[config.mk]
export PLATFORM = asap7
export DESIGN_NAME = common_apb3_regbank_flat
export DESIGN_NICKNAME = d
export VERILOG_FILES = /design/src/rtl/common_apb3_regbank_if.sv /design/src/rtl/common_apb3_regbank.sv /design/src/flat_wrapper.sv
export SDC_FILE = /design/constraint.sdc
export NUM_CORES = 1
export LEC_CHECK = 0
export BUFFER_PORTS_ARGS = -buffer_cell BUFx2_ASAP7_75t_R
export CAP_MARGIN = 20
export CORE_MARGIN = 0.75
export CORE_UTILIZATION = 35
export CORNER = TC
export CTS_CLUSTER_SIZE = 12
export DETAILED_ROUTE_END_ITERATION = 8
export PLACE_DENSITY_LB_ADDON = 0.1
export SYNTH_ARGS = -nofsm -noshare
export SYNTH_HDL_FRONTEND = slang
export SYNTH_SLANG_ARGS = --single-unit
[constraint.sdc]
# times in ps, capacitances in fF
create_clock -name clk -period 2470 [get_ports clk]
set_input_delay 494 -clock clk [delete_from_list [all_inputs] [get_ports clk]]
set_output_delay 494 -clock clk [all_outputs]
set_load 1 [all_outputs]
[src/rtl/common_apb3_regbank_if.sv]
// APB3 bus bundle between the SoC bridge and the vision register bank.
// Master drives address/control/write data; slave returns data and status.
interface common_apb3_regbank_if #(
    parameter int ADDR_WIDTH = 12,
    parameter int DATA_WIDTH = 32
);
    logic [ADDR_WIDTH-1:0] PADDR;
    logic                  PSEL;
    logic                  PENABLE;
    logic                  PWRITE;
    logic [DATA_WIDTH-1:0] PWDATA;
    logic [DATA_WIDTH-1:0] PRDATA;
    logic                  PREADY;
    logic                  PSLVERROR;

    modport master (
        output PADDR,
        output PSEL,
        output PENABLE,
        output PWRITE,
        output PWDATA,
        input  PRDATA,
        input  PREADY,
        input  PSLVERROR
    );

    modport slave (
        input  PADDR,
        input  PSEL,
        input  PENABLE,
        input  PWRITE,
        input  PWDATA,
        output PRDATA,
        output PREADY,
        output PSLVERROR
    );
endinterface

[src/rtl/common_apb3_regbank.sv]
// APB3 register bank: RW control regs with write strobes, live status regs,
// W1C interrupt status with enable mask, ID register and wait states.
module common_apb3_regbank #(
    parameter int ADDR_WIDTH                = 12,
    parameter int DATA_WIDTH                = 32,
    parameter int NUM_CTRL                  = 8,
    parameter int NUM_STAT                  = 10,
    parameter int NUM_IRQ                   = 8,
    parameter int WAIT_STATES               = 0,
    parameter logic [DATA_WIDTH-1:0] ID_VALUE = 32'hABCD_5678
) (
    input  logic                           clk,
    input  logic                           reset,
    common_apb3_regbank_if.slave           bus,
    output logic [NUM_CTRL*DATA_WIDTH-1:0] ctrl_out,
    output logic [NUM_CTRL-1:0]            ctrl_wr_pulse,
    input  logic [NUM_STAT*DATA_WIDTH-1:0] stat_in,
    input  logic [NUM_IRQ-1:0]             irq_src,
    output logic                           irq
);
    localparam int IW    = ADDR_WIDTH - 2;
    localparam int S_IDX = NUM_CTRL + NUM_STAT;

    localparam logic [IW-1:0] STAT_LO = IW'(NUM_CTRL);
    localparam logic [IW-1:0] IRQ_ST  = IW'(S_IDX);
    localparam logic [IW-1:0] IRQ_EN  = IW'(S_IDX + 1);
    localparam logic [IW-1:0] ID_IDX  = IW'(S_IDX + 2);
    localparam logic [3:0]    WS      = 4'(WAIT_STATES);

    logic [IW-1:0] idx;
    logic          unused_addr_lsb;

    logic access;
    logic ready;
    logic wr_done;

    logic hit_ctrl;
    logic hit_stat;
    logic hit_st;
    logic hit_en;
    logic hit_id;
    logic mapped;

    logic [3:0] wait_cnt_q;
    logic [3:0] wait_cnt_d;

    logic [DATA_WIDTH-1:0] ctrl_q [NUM_CTRL];
    logic [DATA_WIDTH-1:0] ctrl_d [NUM_CTRL];
    logic [NUM_CTRL-1:0]   ctrl_we;
    logic [NUM_CTRL-1:0]   pulse_q;

    logic [NUM_IRQ-1:0] irq_st_q;
    logic [NUM_IRQ-1:0] irq_st_d;
    logic [NUM_IRQ-1:0] irq_en_q;
    logic [NUM_IRQ-1:0] irq_en_d;
    logic [NUM_IRQ-1:0] irq_clr;
    logic               irq_q;
    logic               irq_d;

    logic [DATA_WIDTH-1:0] rdata;

    assign idx             = bus.PADDR[ADDR_WIDTH-1:2];
    assign unused_addr_lsb = ^bus.PADDR[1:0];

    // Address decode; anything above the ID word is unmapped.
    assign hit_ctrl = idx < STAT_LO;
    assign hit_stat = (idx >= STAT_LO) && (idx < IRQ_ST);
    assign hit_st   = idx == IRQ_ST;
    assign hit_en   = idx == IRQ_EN;
    assign hit_id   = idx == ID_IDX;
    assign mapped   = hit_ctrl | hit_stat | hit_st | hit_en | hit_id;

    assign access  = bus.PSEL & bus.PENABLE;
    assign ready   = access & (wait_cnt_q == WS) & ~reset;
    assign wr_done = ready & bus.PWRITE;

    always_comb begin
        wait_cnt_d = '0;
        if (access && !ready) begin
            wait_cnt_d = wait_cnt_q + 4'd1;
        end
    end

    always_comb begin
        ctrl_we = '0;
        for (int k = 0; k < NUM_CTRL; k++) begin
            ctrl_we[k] = wr_done && hit_ctrl && (idx == IW'(k));
        end
    end

    always_comb begin
        for (int k = 0; k < NUM_CTRL; k++) begin
            ctrl_d[k] = ctrl_we[k] ? bus.PWDATA : ctrl_q[k];
        end
    end

    // A source pulse in the same cycle as a W1C keeps the bit set.
    always_comb begin
        irq_clr = '0;
        if (wr_done && hit_st) begin
            irq_clr = bus.PWDATA[NUM_IRQ-1:0];
        end
        irq_st_d = (irq_st_q & ~irq_clr) | irq_src;
        irq_en_d = irq_en_q;
        if (wr_done && hit_en) begin
            irq_en_d = bus.PWDATA[NUM_IRQ-1:0];
        end
        irq_d = |(irq_st_q & irq_en_q);
    end

    always_ff @(posedge clk or posedge reset) begin
        if (reset) begin
            wait_cnt_q <= '0;
            pulse_q    <= '0;
            irq_st_q   <= '0;
            irq_en_q   <= '0;
            irq_q      <= 1'b0;
            for (int k = 0; k < NUM_CTRL; k++) begin
                ctrl_q[k] <= '0;
            end
        end else begin
            wait_cnt_q <= wait_cnt_d;
            pulse_q    <= ctrl_we;
            irq_st_q   <= irq_st_d;
            irq_en_q   <= irq_en_d;
            irq_q      <= irq_d;
            for (int k = 0; k < NUM_CTRL; k++) begin
                ctrl_q[k] <= ctrl_d[k];
            end
        end
    end

    always_comb begin
        rdata = '0;
        if (access && !reset) begin
            unique case (1'b1)
                hit_ctrl: begin
                    for (int k = 0; k < NUM_CTRL; k++) begin
                        if (idx == IW'(k)) begin
                            rdata = ctrl_q[k];
                        end
                    end
                end
                hit_stat: begin
                    for (int k = 0; k < NUM_STAT; k++) begin
                        if (idx == IW'(NUM_CTRL + k)) begin
                            rdata = stat_in[k*DATA_WIDTH +: DATA_WIDTH];
                        end
                    end
                end
                hit_st: rdata[NUM_IRQ-1:0] = irq_st_q;
                hit_en: rdata[NUM_IRQ-1:0] = irq_en_q;
                hit_id: rdata = ID_VALUE;
                default: rdata = '0;
            endcase
        end
    end

    assign bus.PRDATA    = rdata;
    assign bus.PREADY    = ready;
    assign bus.PSLVERROR = ready & ~mapped;

    for (genvar g = 0; g < NUM_CTRL; g++) begin : g_ctrl
        assign ctrl_out[g*DATA_WIDTH +: DATA_WIDTH] = ctrl_q[g];
    end

    assign ctrl_wr_pulse = pulse_q;
    assign irq           = irq_q;
endmodule

[src/flat_wrapper.sv]
// flat-port wrapper written by rule: the top's interface ports become plain ports
module common_apb3_regbank_flat 
#(
    parameter int ADDR_WIDTH                = 12,
    parameter int DATA_WIDTH                = 32,
    parameter int NUM_CTRL                  = 8,
    parameter int NUM_STAT                  = 10,
    parameter int NUM_IRQ                   = 8,
    parameter int WAIT_STATES               = 0,
    parameter logic [DATA_WIDTH-1:0] ID_VALUE = 32'hABCD_5678
)
  (clk, reset, ctrl_out, ctrl_wr_pulse, stat_in, irq_src, irq, bus_PADDR, bus_PSEL, bus_PENABLE, bus_PWRITE, bus_PWDATA, bus_PRDATA, bus_PREADY, bus_PSLVERROR);
  common_apb3_regbank_if #(.ADDR_WIDTH(ADDR_WIDTH), .DATA_WIDTH(DATA_WIDTH)) bus_i ();
  input  logic clk;
  input  logic reset;
  output logic [NUM_CTRL*DATA_WIDTH-1:0] ctrl_out;
  output logic [NUM_CTRL-1:0] ctrl_wr_pulse;
  input  logic [NUM_STAT*DATA_WIDTH-1:0] stat_in;
  input  logic [NUM_IRQ-1:0] irq_src;
  output logic irq;
  input wire logic [$bits(bus_i.PADDR)-1:0] bus_PADDR;
  input wire logic [$bits(bus_i.PSEL)-1:0] bus_PSEL;
  input wire logic [$bits(bus_i.PENABLE)-1:0] bus_PENABLE;
  input wire logic [$bits(bus_i.PWRITE)-1:0] bus_PWRITE;
  input wire logic [$bits(bus_i.PWDATA)-1:0] bus_PWDATA;
  output wire logic [$bits(bus_i.PRDATA)-1:0] bus_PRDATA;
  output wire logic [$bits(bus_i.PREADY)-1:0] bus_PREADY;
  output wire logic [$bits(bus_i.PSLVERROR)-1:0] bus_PSLVERROR;
  assign bus_i.PADDR = bus_PADDR;
  assign bus_i.PSEL = bus_PSEL;
  assign bus_i.PENABLE = bus_PENABLE;
  assign bus_i.PWRITE = bus_PWRITE;
  assign bus_i.PWDATA = bus_PWDATA;
  assign bus_PRDATA = bus_i.PRDATA;
  assign bus_PREADY = bus_i.PREADY;
  assign bus_PSLVERROR = bus_i.PSLVERROR;
  common_apb3_regbank #(.ADDR_WIDTH(ADDR_WIDTH), .DATA_WIDTH(DATA_WIDTH), .NUM_CTRL(NUM_CTRL), .NUM_STAT(NUM_STAT), .NUM_IRQ(NUM_IRQ), .WAIT_STATES(WAIT_STATES), .ID_VALUE(ID_VALUE)) u_core (.clk(clk), .reset(reset), .bus(bus_i), .ctrl_out(ctrl_out), .ctrl_wr_pulse(ctrl_wr_pulse), .stat_in(stat_in), .irq_src(irq_src), .irq(irq));
endmodule
## Word-level counts from Yosys, hierarchy flattened

Cells that the tools add are included.

| storage, ports and cells | value |
|---|---|
| memory bits (writable) | 0 |
| input port bits | 377 |
| flip-flop bits (word level) | 285 |
| output and inout bits | 299 |
| ROM bits | 0 |
| word-level logic and storage cells | 94 |
| latch bits | 0 |
| memories kept | 0 |

| operators by class | value |
|---|---|
| equality and inequality tests | 20 |
| shift-type cells | 0 |
| bitwise logic cells | 15 |
| order comparisons | 3 |
| multiplexer cells | 23 |
| $add $sub $neg | 1 |
| multiply operators | 0 |
| divide/modulo/power cells | 0 |
| reduce and logical (&&, ||, !) cells | 19 |

Operators with widths:

| cell | count |
|---|---|
| two-way mux 32 bit | 19 |
| equality test 10 x 4 -> 1 bit, second input constant | 8 |
| case mux 24 bit (3 select lines) | 1 |
| equality test 10 x 5 -> 1 bit, second input constant | 5 |
| equality test 10 x 3 -> 1 bit, second input constant | 4 |
| case mux 8 bit (5 select lines) | 1 |
| equality test 10 x 2 -> 1 bit, second input constant | 2 |
| AND 8 bit | 2 |
| logical AND 1 bit | 14 |
| equality test 10 x 1 -> 1 bit, second input constant | 1 |
| >= comparator 10 x 4 -> 1 bit, second input constant | 1 |
| logical NOT 10 bit | 1 |
| less-than comparator 10 x 4 -> 1 bit, second input constant | 1 |
| less-than comparator 10 x 5 -> 1 bit, second input constant | 1 |
| two-way mux 8 bit | 1 |
| NOT 8 bit | 1 |
| OR 8 bit | 1 |
| OR reduction 8 bit | 1 |
| AND 1 bit | 5 |
| adder 4 x 1 -> 4 bit, second input constant | 1 |
| logical NOT 4 bit | 1 |
| two-way mux 4 bit | 1 |
| OR 1 bit | 4 |
| logical NOT 1 bit | 2 |
| NOT 1 bit | 2 |

## Logic depth before layout (Yosys ltp)

| logic depth | value |
|---|---|
| depth after elaboration | 13 |
| mapped depth | 10 |
| depth with buffers taken out | 6 |

## Least setup slack after synthesis

OpenSTA, ideal clock, no wires.

| timing | value |
|---|---|
| path kind | input -> output |
| start | in reset |
| end | out bus_PRDATA[5] |
| required time | 1976.0 ps |
| slack | 332.9 ps |
| cell stages on the path | 5 |
| path buffers | 0 |
| arrival time | 1643.1 ps |
| path through | INVx1 NAND2x1 AOI21x1 OA211x2 AO22x1 |

| on the way | value |
|---|---|
| cells in the longest elaborated chain, start to end | 3 |

RTL lines:

| what | line | RTL |
|---|---|---|
| start, declared | flat_wrapper.sv:15 | `input logic reset;` |
| logical NOT 1 bit (no line) | - |  |
| logical AND 1 bit | common_apb3_regbank.sv:135 | `if (access && !reset) begin` |
| two-way mux 32 bit | common_apb3_regbank.sv:135 |  |
| end, declared | flat_wrapper.sv:26 | `output wire logic [$bits(bus_i.PRDATA)-1:0] bus_PRDATA;` |

Every way passes these cells.

## Worst setup path in the final report

| timing | value |
|---|---|
| start | in bus_PADDR[2] |
| end | out bus_PRDATA[24] |

| on the way | value |
|---|---|
| cells in the longest elaborated chain, start to end | 13 |

RTL lines:

| what | line | RTL |
|---|---|---|
| start, declared | flat_wrapper.sv:21 | `input wire logic [$bits(bus_i.PADDR)-1:0] bus_PADDR;` |
| equality test 10 x 4 -> 1 bit | common_apb3_regbank.sv:146 | `if (idx == IW'(NUM_CTRL + k)) begin` |
| two-way mux 32 bit (10 in a row) | common_apb3_regbank.sv:146 |  |
| case mux 24 bit (3 select lines) * | common_apb3_regbank.sv:136 | `unique case (1'b1)` |
| two-way mux 32 bit * | common_apb3_regbank.sv:135 |  |

Every way passes the cells marked *; elsewhere a longest branch is shown, timed or not.

==> metrics.csv <==
metric;value;unit
DRC;0;
ys async rst share;100;%
Die Y-Extent;29.0;um
first-pass GRT wire length;17100;um
Non-Filler Instances;3077;
setup bufs post-CTS;0;
fin. max-slew vios;114;
Clk pin slew, worst setup/hold paths;13;ps
first-pass iteration count of the detailed router;4;
Fin Setup TNS;0;ps
DRT Wirelength;12900;um
Max Fclk;621;MHz
Final Hold Viols;0;
I/O pin total;676;
grt total ovfl;0;
num rows;101;
Peak supply drop;0.000382;V
Num CTS Buffers;27;
IO Port Bufs;673;
Crit path required time;1976;ps
critical path's most frequent cell;BUFx2;
Clock Latency Late Sink;94;ps
final setup vio count;0;
CTS tree;done;
vias per cell;8.78;
Cell Area, Synth;265;um2
critical path arrival;1117;ps
slew margin rel.;-15.9;%
largest net degree at the start of global routing;190;
failing checks;max-slew violations;
status;finished with violations;
RSZ-0062 raised after global routing;false;
vias in the first global route;22800;
Yosys cell types;41;
share of cells above drive strength 1;44.2;%
CTS resizes;0;
Leak;0.305;uW
die area;843;um2
area of the multi-input gates;130;um2
P per Cell Area;698;mW/mm2
skew final;6.55;ps
Ys Warns;1;
Worst setup SP type;primary input;
slowest stage delay, CP;135;ps
Mapped Cells;1990;
CP max FO;41;
gpl congestion;0.638;
Period minus WS final;1611;ps
cell count after placement;3047;
Pwr Total;232;uW
Least-Margin Pin Slew;371;ps
hold buffers post-CTS;0;
top_reg_cell synth;DFFASRHQNx1;
Die Wd;29.0;um
core footprint;750;um2
diodes inserted;0;
crit path cell chain;BUFx2, BUFx3, NAND2x1, OR4x1, INVx1, AO222x2, OR5x1, OA31x2, BUFx2;
max-cap violations;0;
Total GRT Usage;17.6;%
Tcrit/Tclk final;65.2;%
critical path capture point type;primary output;
sequential area share after synthesis;40.7;%
Syn Area/Cell;0.133;um2
DP Wirelength;9340;um
Worst Setup Path Type;primary input to primary output;
Final ANT Viol Nets;0;
#FFs+latches synth;285;
Initial Utilization;35.4;%
Area growth, synth to finish;25.5;%
most frequent cells in the layout;673 x BUFx2, 321 x INVx1, 318 x AO21x1;
most common cell after layout, fill and taps aside;BUFx2;
First DRT Iteration DRCs;578;
Hold Path Class;register to register;
DR WL M3;5930;um
CTS max path bufs;3;
wl on M2;4310;um
pre-CTS WS;886;ps
# fillers;4155;
WL/cell;4.21;um
Setup WS post-layout;859;ps
M4 routed WL;2130;um
H-Tree Depth;1;
routed via count;27000;
WHS;77.6;ps
Root Buffer Master;BUFx8;
CTS Sinks;285;
nets;3202;
Critical-path top delay cell;OR4x1;
Sequential Area;108;um2
-- logic make-up (layout without fill, tap and decap cells) --
logic type	after synthesis	in the layout	share of synthesized area, %
compound gates	959	959	40.4
buf+inv	504	1054	10.4
flops	285	285	40.7
simple gates	239	239	8.43
xor+xnor	2	2	0.121
other cells	1	285	0.0165
-- sequential cells by signal (all words and copies together) (netlist names) --
name,cells
u_core.ctrl_out,256
u_core.ctrl_wr_pulse,8
u_core.irq,1
u_core.irq_en_q,8
u_core.irq_st_q,8
u_core.wait_cnt_q,4
-- cell usage after synthesis (4+ instances only) --
master       count  area share (%)
AND4x1          15            0.58
OAI21x1         34             1.5
AO21x1         318              10
AO32x1          32             1.4
NAND2x1         24            0.79
OA222x2         31             2.0
INVx1          323             5.3
OAI22x1         21             1.2
BUFx3            6            0.20
OR3x1           42             1.4
AND3x1          34             1.1
AOI211x1         4            0.26
OR4x1           25            0.96
BUFx2          174             4.8
AO222x2         22             1.5
AOI221x1        15             1.2
AO221x1         27             1.5
DFFASRHQNx1    285              41
OA22x2          23             1.3
OA211x2         34             1.5
NOR3x1           4            0.24
NOR2x1          11            0.36
OR2x2           34             1.1
AND5x1           5            0.22
OA33x2           6            0.33
AOI22x1         23             1.3
OA21x2         316              12
AOI21x1         36             1.6
OR5x1           12            0.53
AND2x2          31             1.0
OA31x2           7            0.58
-- area by class of cell --
cell class	instances	share of cell area (%)
Clock buffer	28	2.53
Inverter	323	4.26
Multi-Input combinational cell	1200	39.0
Sequential cell	285	32.4
Tap cell	253	2.22
Tie cell	285	3.74
Timing Repair Buffer	703	15.8
-- per-stage QoR --
stage | instance area, um2 | util (%)
after floorplan | 278 | -
after CTS | 332 | 44.3
after global placement | 324 | 43.2
after detailed placement | 324 | 43.2
final | 333 | 44.4
after global routing | 333 | 44.4
-- path summary, 6_finish.rpt --
| path | from | to | slack (ps) | depth (start not counted) |
|---|---|---|---|---|
| max in group asynchronous | reset | u_core.ctrl_wr_pulse[4]$_DFF_PP0_ | 1689 | 6 |
| min | u_core.wait_cnt_q[2]$_DFF_PP0_ | u_core.wait_cnt_q[2]$_DFF_PP0_ | 78 | 2 |
| max | bus_PADDR[2] | bus_PRDATA[24] | 859 | 9 |
| max reg2reg | u_core.wait_cnt_q[0]$_DFF_PP0_ | u_core.ctrl_out[45]$_DFFE_PP0P_ | 1803 | 8 |
| min reg2reg | u_core.wait_cnt_q[2]$_DFF_PP0_ | u_core.wait_cnt_q[2]$_DFF_PP0_ | 78 | 2 |
| min in group asynchronous | reset | u_core.ctrl_out[116]$_DFFE_PP0P_ | 405 | 2 |
-- critical path, delay by kind of cell --
family                 cells  cell delay [ps]
AO/OA/AOI/OAI              2               91
AND/OR/NAND/NOR            3              319
buffers and inverters      4              171
-- metal layers --
| layer | global-route usage (%) | up-vias | part of all wire, % |
|---|---|---|---|
| M7 | 0 | - | 0 |
| M6 | 0 | 0 | 0.015 |
| M5 | 4.54 | 6 | 4.5 |
| M4 | 8.56 | 493 | 16 |
| M3 | 34.7 | 2850 | 46 |
| M2 | 38.8 | 15200 | 33 |
| M1 | - | 8472 | - |
-- power by group --
part           internal [uW]  leakage, uW  switching (uW)
clock                   72.0       0.0133            52.7
sequential              76.6       0.0410           0.155
combinational           11.4        0.250            19.3
No activity file was read; power rests on OpenSTA's default activity.
